File: src/rtl/factorial_pkg.sv
// factorial_pkg: select codes, state encoding and defaults shared by the factorial controller and datapath.
package factorial_pkg;
    localparam int MAX_N_DEF = 12;
    localparam int CNT_W_DEF = 6;
    localparam logic [1:0] WA_HOLD = 2'b00;
    localparam logic [1:0] WA_MUL  = 2'b01;
    localparam logic [1:0] WA_ONE  = 2'b10;
    localparam logic [1:0] WB_LOAD = 2'b00;
    localparam logic [1:0] WB_DEC  = 2'b01;
    localparam logic [1:0] WB_HOLD = 2'b10;
    typedef enum logic [1:0] {IDLE, LOAD, CHECK, DONE} state_t;
endpackage

File: src/rtl/factorial_ctrl_if.sv
// factorial_ctrl_if: select/flag link between the factorial controller (master) and datapath (slave).
interface factorial_ctrl_if;
    logic [31:0] N;
    logic [1:0]  waSel;
    logic [1:0]  wbSel;
    logic        z;
    logic [31:0] a;
    modport master (output N, waSel, wbSel, input z, a);
    modport slave (input N, waSel, wbSel, output z, a);
endinterface

File: src/rtl/factorial_ctrl.sv
// factorial_ctrl: start/done sequencer for the factorial datapath with operand range check and iteration watchdog.
module factorial_ctrl
    import factorial_pkg::*;
#(
    parameter int MAX_N = MAX_N_DEF,
    parameter int CNT_W = CNT_W_DEF
) (
    input  logic              clk,
    input  logic              rst,
    input  logic              start,
    input  logic [31:0]       n_in,
    output logic              ready,
    output logic              done,
    output logic              err,
    output logic [31:0]       result,
    factorial_ctrl_if.master  dp
);
    localparam logic [31:0]      N_LIMIT  = 32'(MAX_N);
    localparam logic [CNT_W-1:0] CNT_LAST = CNT_W'(MAX_N + 1);
    state_t           state;
    logic [CNT_W-1:0] cnt;
    logic             expired;
    logic             step;
    assign expired = cnt == CNT_LAST;
    // Only the CHECK selects look at z; everything else is a pure function of state.
    assign step     = state == CHECK && !dp.z && !expired;
    assign dp.waSel = state == LOAD ? WA_ONE : step ? WA_MUL : WA_HOLD;
    assign dp.wbSel = state == LOAD ? WB_LOAD : step ? WB_DEC : WB_HOLD;
    always_ff @(posedge clk) begin
        if (rst) begin
            state  <= IDLE;
            ready  <= 1'b1;
            done   <= 1'b0;
            err    <= 1'b0;
            result <= '0;
            dp.N   <= '0;
            cnt    <= '0;
        end else begin
            case (state)
                IDLE: if (start) begin
                    dp.N  <= n_in;
                    cnt   <= '0;
                    ready <= 1'b0;
                    if (n_in > N_LIMIT) begin
                        result <= '0;
                        err    <= 1'b1;
                        done   <= 1'b1;
                        state  <= DONE;
                    end else begin
                        err   <= 1'b0;
                        state <= LOAD;
                    end
                end
                LOAD: state <= CHECK;
                CHECK: if (dp.z) begin
                    result <= dp.a;
                    done   <= 1'b1;
                    state  <= DONE;
                end else if (expired) begin
                    result <= '0;
                    err    <= 1'b1;
                    done   <= 1'b1;
                    state  <= DONE;
                end else begin
                    cnt <= cnt + 1'b1;
                end
                DONE: begin
                    done  <= 1'b0;
                    ready <= 1'b1;
                    state <= IDLE;
                end
                default: state <= IDLE;
            endcase
        end
    end
endmodule

File: src/flat_wrapper.sv
// flat-port wrapper written by rule: the top's interface ports become plain ports
module factorial_ctrl_flat import factorial_pkg::*;
#(
    parameter int MAX_N = MAX_N_DEF,
    parameter int CNT_W = CNT_W_DEF
)
  (clk, rst, start, n_in, ready, done, err, result, dp_N, dp_waSel, dp_wbSel, dp_z, dp_a);
  factorial_ctrl_if dp_i ();
  input  logic clk;
  input  logic rst;
  input  logic start;
  input  logic [31:0] n_in;
  output logic ready;
  output logic done;
  output logic err;
  output logic [31:0] result;
  output wire logic [$bits(dp_i.N)-1:0] dp_N;
  output wire logic [$bits(dp_i.waSel)-1:0] dp_waSel;
  output wire logic [$bits(dp_i.wbSel)-1:0] dp_wbSel;
  input wire logic [$bits(dp_i.z)-1:0] dp_z;
  input wire logic [$bits(dp_i.a)-1:0] dp_a;
  assign dp_N = dp_i.N;
  assign dp_waSel = dp_i.waSel;
  assign dp_wbSel = dp_i.wbSel;
  assign dp_i.z = dp_z;
  assign dp_i.a = dp_a;
  factorial_ctrl #(.MAX_N(MAX_N), .CNT_W(CNT_W)) u_core (.clk(clk), .rst(rst), .start(start), .n_in(n_in), .ready(ready), .done(done), .err(err), .result(result), .dp(dp_i));
endmodule
File: config.mk
export PLATFORM = asap7
export DESIGN_NAME = factorial_ctrl_flat
export DESIGN_NICKNAME = d
export VERILOG_FILES = /design/src/rtl/factorial_pkg.sv /design/src/rtl/factorial_ctrl_if.sv /design/src/rtl/factorial_ctrl.sv /design/src/flat_wrapper.sv
export SDC_FILE = /design/constraint.sdc
export NUM_CORES = 1
export LEC_CHECK = 0
export ABC_AREA = 1
export BUFFER_PORTS_ARGS = -buffer_cell BUFx2_ASAP7_75t_R
export CAP_MARGIN = 5
export CORE_MARGIN = 1
export CORE_UTILIZATION = 40
export CORNER = TC
export CTS_CLUSTER_SIZE = 10
export DETAILED_ROUTE_END_ITERATION = 10
export GPL_TIMING_DRIVEN = 0
export PLACE_DENSITY = 0.76
export SLEW_MARGIN = 20
export SYNTH_ARGS = -nofsm -noshare
export SYNTH_HDL_FRONTEND = slang
export SYNTH_SLANG_ARGS = --single-unit
File: constraint.sdc
# times in ps, capacitances in fF
create_clock -name clk -period 292 [get_ports clk]
set_input_delay 29.2 -clock clk [delete_from_list [all_inputs] [get_ports clk]]
set_output_delay 29.2 -clock clk [all_outputs]
set_load 2 [all_outputs]
# --- Word level (Yosys, flattened, before mapping) ---
# Index checks and enable logic that the tools add are counted.
totals:
  reg_bits: 75
  in_bits: 68
  output_inout_bits: 71
  wordCells: 63
op_classes:
  n_addsub: 1
  order_cmp: 1
  n_eq_ne: 10
  mux: 29
  reduce_logical: 15
op_table:
  columns: ["op", "n"]
  rows:
  - ["$mux 32", 4]
  - ["$pmux 32 s2", 1]
  - ["$gt 32x4->1 const B", 1]
  - ["$mux 6", 3]
  - ["$reduce_and 4->1", 4]
  - ["$mux 2", 7]
  - ["$pmux 6 s2", 1]
  - ["$mux 1", 9]
  - ["$pmux 2 s4", 1]
  - ["$add 6x1->6 const B", 1]
  - ["$eq 6x4->1 const B", 1]
  - ["$ne 2x2->1 const B", 3]
  - ["$reduce_and 2->1", 3]
  - ["$eq 2x2->1 const B", 2]
  - ["$ne 2x1->1 const B", 2]
  - ["$pmux 1 s2", 2]
  - ["$reduce_bool 2->1", 2]
  - ["$ne 3x2->1 const B", 1]
  - ["$pmux 1 s3", 1]
  - ["$reduce_bool 3->1", 1]
  - ["$eq 2x1->1 const B", 1]
  - ["$logic_and 1x1->1", 2]
  - ["$logic_not 1->1", 2]
  - ["$logic_not 2->1", 1]

# --- Longest topological paths before layout ---
# Gate-level depths: netlist of run 1.
logic_depth:
  depth_word: 5
  mapped_depth: 8
  mapped_depth_nobuf: 8

# --- Worst setup path after synthesis of run 1 ---
# OpenSTA, ideal clock, no wires.
synth_path:
  path_kind: "register to register"
  start: "register u_core.state[1]"
  end: "register u_core.result[5]"
  setup_time_ps: 21.5
  arrival_time_ps: 241.9
  t_required_ps: 270.5
  slack_ps: 28.6
  stages_incl_launch_ff: 9
  n_path_buf: 1
  period_less_slack_ps: 263.4
  cell_sequence: "DFFHQNx1 > INVx8 > NAND2x2 > NOR2x2 > OAI21x1 > NAND3x2 > BUFx12f > OAI21x1 > AOI21x1"
synth_via:
  elab_chain_cells: 3
  elab_cells_between_ends: 8
  classes_between: "eq/ne (4); mux (1); reduce/logical (3)"
synth_lines:
  columns: ["item", "line_no", "source"]
  rows:
  - ["from (decl)", "factorial_ctrl.sv:20", "state_t state;"]
  - ["from (signal assigned)", "factorial_ctrl.sv:31", "state <= IDLE;"]
  - ["from (signal assigned)", "factorial_ctrl.sv:48", "state <= DONE;"]
  - ["from (signal assigned)", "factorial_ctrl.sv:51", "state <= LOAD;"]
  - ["$eq 2x2->1 / $logic_not 2->1 (equally long branches)", "factorial_ctrl.sv:39", "case (state)"]
  - ["$ne 3x2->1 (no source line) (tied with other cells)", null, null]
  - ["$reduce_and 4->1 (no source line)", null, null]
  - ["to (signal assigned)", "factorial_ctrl.sv:56", "result <= dp.a;"]
  - ["to (decl)", "factorial_ctrl.sv:15", "output logic [31:0] result,"]
# Parallel ways exist; a longest one is shown, timed or not.
# A chain may end at the register's enable or synchronous reset.

# --- Worst setup path after layout of run 1 ---
layout_path:
  start: "register u_core.state[1]"
  end: "output dp_wbSel[0]"
layout_via:
  elab_chain_cells: 5
  elab_cells_between_ends: 6
  classes_between: "eq/ne (2); mux (2); reduce/logical (2)"
layout_lines:
  columns: ["item", "line_no", "source"]
  rows:
  - ["$eq 2x2->1", "factorial_ctrl.sv:26", "assign step = state == CHECK && !dp.z && !expired;"]
  - ["$logic_and 1x1->1 (2 in a row)", "factorial_ctrl.sv:26", null]
  - ["$mux 2", "factorial_ctrl.sv:28", "assign dp.wbSel = state == LOAD ? WB_LOAD : step ? WB_DEC : WB_HOLD;"]
  - ["$mux 2 *", "factorial_ctrl.sv:28", null]
  - ["to (decl)", "flat_wrapper.sv:19", "output wire logic [$bits(dp_i.wbSel)-1:0] dp_wbSel;"]
# Mark *: on every way between the ends. The rest lies on a longest branch, timed or not.

==> impl_metrics.yaml, run 1 <==
cts:
  cts_buffers: 9
  clock_latency_ps: 65
  cts_tree: "done"
  htreeDepth: 3
  path_clk_slew_ps: 26
  cts_root_buf: "BUFx4"
  clock_path_buffers: 2
  cts.sinks: 75
sta:
  tns_ps: 0
  period_share_pct: 95.8
  timing.final.ws_setup_ps: 12.2
  rsz0062_at_grt: "no"
  setup_viol: 0
  fin_hold_ws_ps: 3.20
  worstMarginPinSlew_ps: 67.4
  maxSlewHeadroom_pct: 78.9
  slew_violations: 0
  max_freq_mhz: 3570
  finalHoldViolations: 0
  fin_crit_ps: 280
  fin_skew_ps: 4.69
placed_design:
  gp_congestion: 0.570
  place_hpwl_um: 901
  port_buffers: 137
  dpl_worst_slack_ps: 10.2
yosys:
  synth_ff_type: "DFFHQNx1"
  synth_top_area_share_pct: 40.4
  synth_cell_types: 28
  yosys_warnings: 1
  syn_nets: 499
  ys_ff_latch: 75
  ys_async_sr_fraction_pct: 0
  yosysMostFrequentCell: "INVx1"
  yosysSeqAreaShare_pct: 40.4
  yosysTopAreaCell: "DFFHQNx1"
  syn_area_um2: 54.2
  synth_common_cells: "INVx1 (79), DFFHQNx1 (75), OA21x2 (68), NAND2x1 (49), AOI21x1 (39)"
  syn_avg_cell_area_um2: 0.126
  synthCells: 431
  synth_area_leaders: "DFFHQNx1 (40%), OA21x2 (13%), AOI21x1 (8.4%)"
floorplanning:
  placementRows: 42
  initial_utilization_pct: 41.2
  die-area_um2: 186
  die_y_um: 13.6
  core-area_um2: 132
  ios: 139
  dieWidth_um: 13.6
global_routing:
  grt_usage_pct: 8.00
  grt_pass1_wl_mm: 1.87
  grt_overflow: 0
  grt_max_degree: 14
  first_global_vias: 4142
worst_setup_path:
  r2r-start: "u_core.state[1]"
  critPathArrivalTime_ps: 251
  cp_num_buf_inv: 4
  crit_type: "flip-flop to output port"
  worst-r2r-cell-count: 8
  crit_family: "flip-flops"
  critical_path_required_ps: 263
  path_cells: "INVx8 > NAND2x2 > NOR2x2 > OAI21x1 > INVx2 > BUFx2 > BUFx2"
  rrSetupSlack_ps: 12
  cpPeakStageDelay_ps: 78
  cpMaxStageDelayCell: "DFFHQNx2"
  crit_path_end_kind: "output port"
  cpMostUsedCell: "BUFx2"
  timing.rr.end: "u_core.cnt[1]"
  worstPathMaxFanout: 5
  start_kind: "flip-flop"
hold_path:
  hold_path_end: "u_core.result[10]"
  min_path_type: "input port to flip-flop"
  holdPathStages: 4
  hp-start: "dp_a[10]"
pwr:
  switchingPower_mw: 0.252
  peakVddDrop_uv: 3710
  seq_power_share_pct: 40.4
  intPower_mw: 0.615
  swShare_pct: 29.0
  total_power_mw: 0.867
  leakage_nw: 68.5
  clockPowerShare_pct: 31.9
  p_per_area_mw_per_mm2: 11500
  p_comb_share_pct: 27.7
detailed_routing:
  ant_nets: 0
  drc: 0
  drtIter0Drc: 55
  post_drt_wl_per_cell_um: 1.63
  dr_wl_m4_um: 146
  via_count: 4398
  drt-total-wl_mm: 1.22
  vias_per_cell: 5.88
  wl_m2_um: 456
  drt-pass1-iter-count: 4
  routed-wl-m3_um: 550
cells_and_area:
  drive_above_1_share_pct: 52.0
  finalNetCount: 727
  fin_util_pct: 57.0
  antennaDiodeCount: 0
  nFillCells: 650
  area_growth_pct: 38.6
job:
  drv_cap: 0
status:
  status: "completed"
[area by class of cell]
cell class	instances	area [um^2]	share of cell area (%)
clock inverter	2	0.190	0.252
tap	84	2.45	3.26
sequential	75	21.9	29.1
inverter	82	3.75	4.99
timing repair buffer	217	15.9	21.2
clock buffer	14	2.32	3.09
buffer	26	2.74	3.65
multi-input combinational	248	25.8	34.4
[cells by family after synthesis]
family,Yosys count,share of synthesized area (%)
and+or+nand+nor,99,17.4
buffers and inverters,108,11.9
DFF,75,40.4
AOI/OAI and AO/OA,148,30.0
xor gates and xnor gates,1,0.296
[cells in the final DEF, fill, tap and decap left out, drive strengths merged]
cell    synthesis  routed
BUF            26     257
INV            82      84
DFFHQN         75      75
OA21           68      68
NAND2          52      52
AOI21          39      39
NOR2           37      37
OAI21          34      34
AO21            5       5
AND2            4       4
OR3             2       2
NAND3           2       2
AND3            1       1
NOR3            1       1
AOI221          1       1
AO221           1       1
XOR2            1       1
[how the worst max path moves through the flow]
stage	from	depth (start not counted)	slack (ps)	to
global route	u_core.state[1]	7	0.4	dp_wbSel[0]
finish	u_core.state[1]	7	12	dp_wbSel[0]
CTS	u_core.state[1]	7	3	dp_wbSel[0]
detailed placement	u_core.state[1]	8	10	u_core.result[17]
floorplan	u_core.state[1]	8	29	u_core.result[5]
global placement	u_core.state[1]	8	11	u_core.result[19]
[metrics by stage]
| step | cells | instance area, um^2 |
|---|---|---|
| 2_1_floorplan | 431 | 54.2 |
| 3_3_place_gp | 652 | 66.6 |
| 3_5_place_dp | 652 | 66.6 |
| 4_1_cts | 703 | 71.7 |
| 5_1_grt | 748 | 75.1 |
| 6_report | 748 | 75.1 |
[power groups by stage]
stage          registers [mW]  logic (mW)  clock network (mW)
6_report                0.350       0.241               0.277
5_1_grt                 0.351       0.253               0.289
4_1_cts                 0.350       0.230               0.278
3_5_place_dp            0.363       0.220                   0
3_3_place_gp            0.363       0.219                   0
2_1_floorplan           0.362       0.159                   0
[worst min-delay path, cell delays in order]
cell and delay [ps]:
BUFx2 15, BUFx2 18, NAND2x1 12, AOI21x1 10
[metal layers]
layer | vias up | global-route usage (%)
M7 | - | 0
M6 | 0 | 0
M5 | 2 | 3.72
M4 | 71 | 5.03
M3 | 274 | 14.6
M2 | 2250 | 16.3
M1 | 1801 | -
[repair_timing]
action / 4_1_cts / 5_1_grt
resized for setup: 2 / 0
setup buffers: 2 / 5
hold buffers: 33 / 40
endpoints found under the setup margin: 3 / 8
hold endpoints to repair: 33 / 40
pin swaps: 1 / 0
[state kept, by name, indices dropped and copies added, names as in the netlist]
signal and count:
u_core.err 1, u_core.dp.N 32, u_core.done 1, u_core.ready 1, u_core.state 2, u_core.result 32, u_core.cnt 6
Power figures use the tool's default switching activity.
==> run 2: changes to the inputs <==
CAP_MARGIN = not set   (was 5)
CORE_UTILIZATION = 52   (was 40)
PLACE_DENSITY = 0.92   (was 0.76)
==> run 2 against run 1 <==
Worst setup slack gained 0.84 ps. Sequential share of layout area is 0.12 points lower. Design area increased by 0.43%. Cell count is 1.7% higher. Sequential power about the same. Clock skew up 1.7 ps. Non-clock buffer count is 23 higher.
==> impl_metrics.yaml, run 2 (synthesis results as in run 1) <==
detailed_routing:
  drc: 0
  post_drt_wl_per_cell_um: 1.68
  via_count: 4572
  drt-total-wl_mm: 1.28
  drtIter0Drc: 49
  ant_nets: 0
  drt-pass1-iter-count: 2
  vias_per_cell: 6.01
pwr:
  swShare_pct: 32.3
  clockPowerShare_pct: 22.2
  intPower_mw: 0.521
  seq_power_share_pct: 45.4
  peakVddDrop_uv: 4070
  switchingPower_mw: 0.249
  p_per_area_mw_per_mm2: 10200
  leakage_nw: 68.1
  p_comb_share_pct: 32.4
sta:
  setup_viol: 0
  fin_skew_ps: 6.35
  slew_violations: 0
  finalHoldViolations: 0
  rsz0062_at_grt: "no"
  maxSlewHeadroom_pct: 78.2
  period_share_pct: 95.5
  tns_ps: 0
  max_freq_mhz: 3580
  worstMarginPinSlew_ps: 69.8
  fin_crit_ps: 279
global_routing:
  grt_pass1_wl_mm: 2.10
  first_global_vias: 4620
  m4_usage_pct: 5.48
  grt_max_degree: 13
  grt.busiest_layer: "M3"
  grt_usage_pct: 10.9
  m2_usage_pct: 21.4
  use_m3_pct: 21.9
  grt_overflow: 0
cells_and_area:
  area_growth_pct: 39.2
  antennaDiodeCount: 0
  finalNetCount: 750
  mostFrequentLayoutCell: "BUFx2"
  reg.largest.list: "u_core.dp.N x32, u_core.result x32, u_core.cnt x6"
  drive_above_1_share_pct: 53.6
  final_cell_mix: "BUFx2 (261), INVx1 (78), DFFHQNx1 (74), OA21x2 (68), NAND2x1 (49)"
  final_cell_area_um2: 75.4
floorplanning:
  core-area_um2: 101
  die-area_um2: 149
  ios: 139
  placementRows: 37
  initial_utilization_pct: 53.4
  dieWidth_um: 12.2
  die_y_um: 12.2
cts:
  cts_buffers: 9
  clock_latency_ps: 66
  cts.sinks: 75
  cts_root_buf: "BUFx2"
  path_clk_slew_ps: 39
  cts_tree: "done"
  clock_path_buffers: 2
  htreeDepth: 3
worst_setup_path:
  crit_path_end_kind: "flip-flop"
  cpMaxStageDelayCell: "DFFHQNx2"
  worstPathMaxFanout: 10
  path_cells: "INVx8 > NAND2x2 > NOR2x2 > OAI21x1 > BUFx3 > NAND3x2 > BUFx12f > OAI21x1 > AOI21x1"
  cpMostUsedCell: "OAI21x1"
  start_kind: "flip-flop"
  critical_path_required_ps: 341
  crit_type: "flip-flop to flip-flop"
  cpPeakStageDelay_ps: 80
  critPathArrivalTime_ps: 328
placed_design:
  place_hpwl_um: 888
  gp_congestion: 0.546
  dpl_cell_area_um2: 66.3
  port_buffers: 137
hold_path:
  min_path_type: "input port to flip-flop"
status:
  status: "completed"
job:
  drv_cap: 0
==> run 2: cell types whose count changed in the layout (fill, tap and decap cells not counted) <==
cell / before / now
BUFx24: 2 / 0
INVx5: 0 / 1
BUFx10: 2 / 1
INVx6: 1 / 0
BUFx6f: 2 / 3
BUFx4: 9 / 0
INVx3: 2 / 3
BUFx2: 228 / 261
==> run 2: per-stage QoR <==
stage / power (mW) / instances / utilization, % / hold WS (ps) / worst slack [ps]
floorplan: 0.521 / 431 / - / 38.9 / 28.6
global placement: 0.580 / 642 / 65.4 / 57.2 / 12.9
detailed placement: 0.583 / 642 / 65.4 / 57.6 / 9.10
CTS: 0.766 / 756 / 73.9 / 0.439 / 4.21
global route: 0.793 / 761 / 74.4 / 5.28 / 1.31
finish: 0.770 / 761 / 74.4 / 12.1 / 13.0
==> run 2: layer usage <==
metal | wire, um | part of all wire, %
M7 | 0 | 0
M5 | 68 | 5.3
M6 | 0 | 0
M4 | 147 | 11
M2 | 433 | 34
M3 | 630 | 49
==> run 2: timing repair <==
item                                   4_1_cts  5_1_grt
hold buffers                                94        3
setup endpoints to repair                    3        5
gates cloned                                 0        0
pin swaps                                    0        2
endpoints found under the hold margin       64        6
resized for setup                            2        1
setup buffers                                4        3
==> run 2: final cells by class <==
cell class,instances,area (um^2)
multi-input combinational,248,25.8
timing repair buffer,241,17.7
clock buffer,13,1.12
tap,74,2.16
sequential,75,21.9
inverter,82,3.75
buffer,25,2.67
fill,475,26.0
clock inverter,3,0.248
==> run 2: final timing paths <==
check / slack (ps) / start / cells past startpoint / to
worst min-delay path: 12 / n_in[26] / 4 / u_core.dp.N[26]
worst max register to register: 13 / u_core.state[1] / 9 / u_core.result[14]
worst max-delay path: 13 / u_core.state[1] / 9 / u_core.result[14]
worst min register to register: 59 / u_core.err / 1 / u_core.err
==> run 2: worst max-delay path: cells and delay by family (launching register included) <==
kind	cells	cell delay [ps]
AOI/OAI and AO/OA	3	41
buffers and inverters	3	74
DFF	1	80
and+or+nand+nor	3	62
==> run 2: power groups by stage <==
stage / Combinational, mW / Sequential, mW / Clock, mW
floorplan: 0.159 / 0.362 / 0
global placement: 0.217 / 0.363 / 0
detailed placement: 0.220 / 0.363 / 0
CTS: 0.245 / 0.349 / 0.172
global route: 0.261 / 0.350 / 0.182
finish: 0.250 / 0.349 / 0.171
==> run 3: changes to the inputs <==
CORE_UTILIZATION = 53   (was 52)
CTS_BUF_LIST = BUFx8_ASAP7_75t_R   (was not set)
PLACE_DENSITY = 0.93   (was 0.92)
==> run 3 against run 2 <==
Critical path depth unchanged. Flip-flop and latch count unchanged. Clock skew is 3.3 ps lower. Routed wire length down 12%. Critical path type unchanged.
==> impl_metrics.yaml, run 3 (synthesis results as in run 1) <==
sta:
  rsz0062_at_grt: "no"
  finalHoldViolations: 0
  slew_violations: 0
  timing.final.ws_setup_ps: 8.70
  max_freq_mhz: 3530
  fin_hold_ws_ps: 0.671
  setup_viol: 0
  worstMarginPinSlew_ps: 70.1
  maxSlewHeadroom_pct: 78.1
  fin_skew_ps: 3.03
  tns_ps: 0
  fin_crit_ps: 283
  period_share_pct: 97.0
floorplanning:
  die_y_um: 12.1
  dieWidth_um: 12.1
  core-area_um2: 100
  die-area_um2: 147
  ios: 139
  initial_utilization_pct: 54.0
  placementRows: 37
placed_design:
  gp_congestion: 0.557
  place_hpwl_um: 887
  port_buffers: 137
  dpl_worst_slack_ps: 9.23
cells_and_area:
  nFillCells: 514
  final_cell_mix: "BUFx2 (167), INVx1 (80), DFFHQNx1 (74), OA21x2 (68), NAND2x1 (49)"
  reg.largest.list: "u_core.dp.N x32, u_core.result x32, u_core.cnt x6"
  drive_above_1_share_pct: 46.2
  fin_util_pct: 69.2
  antennaDiodeCount: 0
  finalNetCount: 660
  area_growth_pct: 28.1
  mostFrequentLayoutCell: "BUFx2"
pwr:
  leakage_nw: 62.6
  peakVddDrop_uv: 4780
  p_per_area_mw_per_mm2: 11700
  total_power_mw: 0.809
detailed_routing:
  drt-total-wl_mm: 1.12
  vias_per_cell: 6.08
  via_count: 4080
  ant_nets: 0
  drtIter0Drc: 53
  post_drt_wl_per_cell_um: 1.68
  drc: 0
  drt-pass1-iter-count: 4
worst_setup_path:
  crit_type: "flip-flop to flip-flop"
  cpPeakStageDelay_ps: 75
  cpMaxStageDelayCell: "DFFHQNx2"
  critical_path_required_ps: 331
  start_kind: "flip-flop"
  worst-r2r-cell-count: 9
  cp-startpoint: "u_core.state[1]"
  critPathArrivalTime_ps: 322
  r2r-start: "u_core.state[1]"
  path_cells: "INVx8 > NAND2x2 > NOR2x2 > OAI21x1 > BUFx3 > NAND3x2 > BUFx12f > OAI21x1 > AOI21x1"
  crit_path_end_kind: "flip-flop"
  worstPathMaxFanout: 10
  timing.rr.end: "u_core.result[20]"
  cpMostUsedCell: "OAI21x1"
  rrSetupSlack_ps: 9
hold_path:
  hold_path_end: "u_core.result[0]"
  hp-start: "dp_a[0]"
  holdPathStages: 3
  min_path_type: "input port to flip-flop"
cts:
  cts_buffers: 9
  cts.sinks: 75
  cts_tree: "done"
  cts_root_buf: "BUFx8"
  clock_latency_ps: 53
  htreeDepth: 3
  path_clk_slew_ps: 16
  clock_path_buffers: 2
job:
  drv_cap: 0
global_routing:
  first_global_vias: 4139
  grt_max_degree: 13
  grt_usage_pct: 9.58
  grt_pass1_wl_mm: 1.85
  grt_overflow: 0
status:
  status: "completed"
-- run 3: stage by stage --
stage / instances / instance area, um^2
2_1_floorplan: 431 / 54.2
3_3_place_gp: 642 / 66.3
3_5_place_dp: 642 / 66.3
4_1_cts: 665 / 69.0
5_1_grt: 671 / 69.4
6_report: 671 / 69.4
-- run 3: timing repair --
item | 4_1_cts | 5_1_grt
setup endpoints to repair | 3 | 2
gates resized for setup | 0 | 1
pin swaps | 1 | 0
hold buffers | 6 | 6
endpoints found under the hold margin | 6 | 6
setup buffers | 1 | 0
-- run 3: worst max-delay path by stage --
| stage | end | cells past startpoint |
|---|---|---|
| 2_1_floorplan | u_core.result[5] | 8 |
| 3_3_place_gp | u_core.result[20] | 8 |
| 3_5_place_dp | u_core.result[25] | 8 |
| 4_1_cts | dp_wbSel[0] | 7 |
| 5_1_grt | u_core.result[30] | 9 |
| 6_report | u_core.result[20] | 9 |
-- run 3: area by class of cell --
type	instances	area (um^2)	share of cell area, %
Clock inverter	6	0.379	0.546
Timing Repair Buffer	150	10.9	15.8
Multi-Input combinational cell	248	25.8	37.2
Inverter	82	3.73	5.38
Clock buffer	10	1.75	2.52
Sequential cell	75	21.9	31.5
Buffer	26	2.74	3.95
Tap cell	74	2.16	3.11
-- run 3: power by group --
group,total (mW),switching (mW),leakage [nW],internal (mW)
Clock,0.234,0.111,2.75,0.122
Sequential,0.353,0.00945,16.8,0.344
Combinational,0.222,0.123,43.1,0.0995
-- run 3: routing by layer --
layer | GRT usage [%] | up-vias | part of all wire [%] | wire length, um
M2 | 19.9 | 2098 | 35 | 396
M3 | 18.0 | 245 | 46 | 519
M7 | 0 | - | 0 | 0
M1 | - | 1667 | - | -
M6 | 0 | 0 | 0 | 0
M5 | 3.69 | 0 | 5.3 | 60
M4 | 5.67 | 70 | 13 | 148
-- run 3: worst max-delay path, delay by kind of cell (launching register included) --
family | cells | cell delay [ps]
buffers and inverters | 3 | 77
flip-flops | 1 | 75
AO/OA/AOI/OAI | 3 | 42
AND/OR/NAND/NOR | 3 | 65
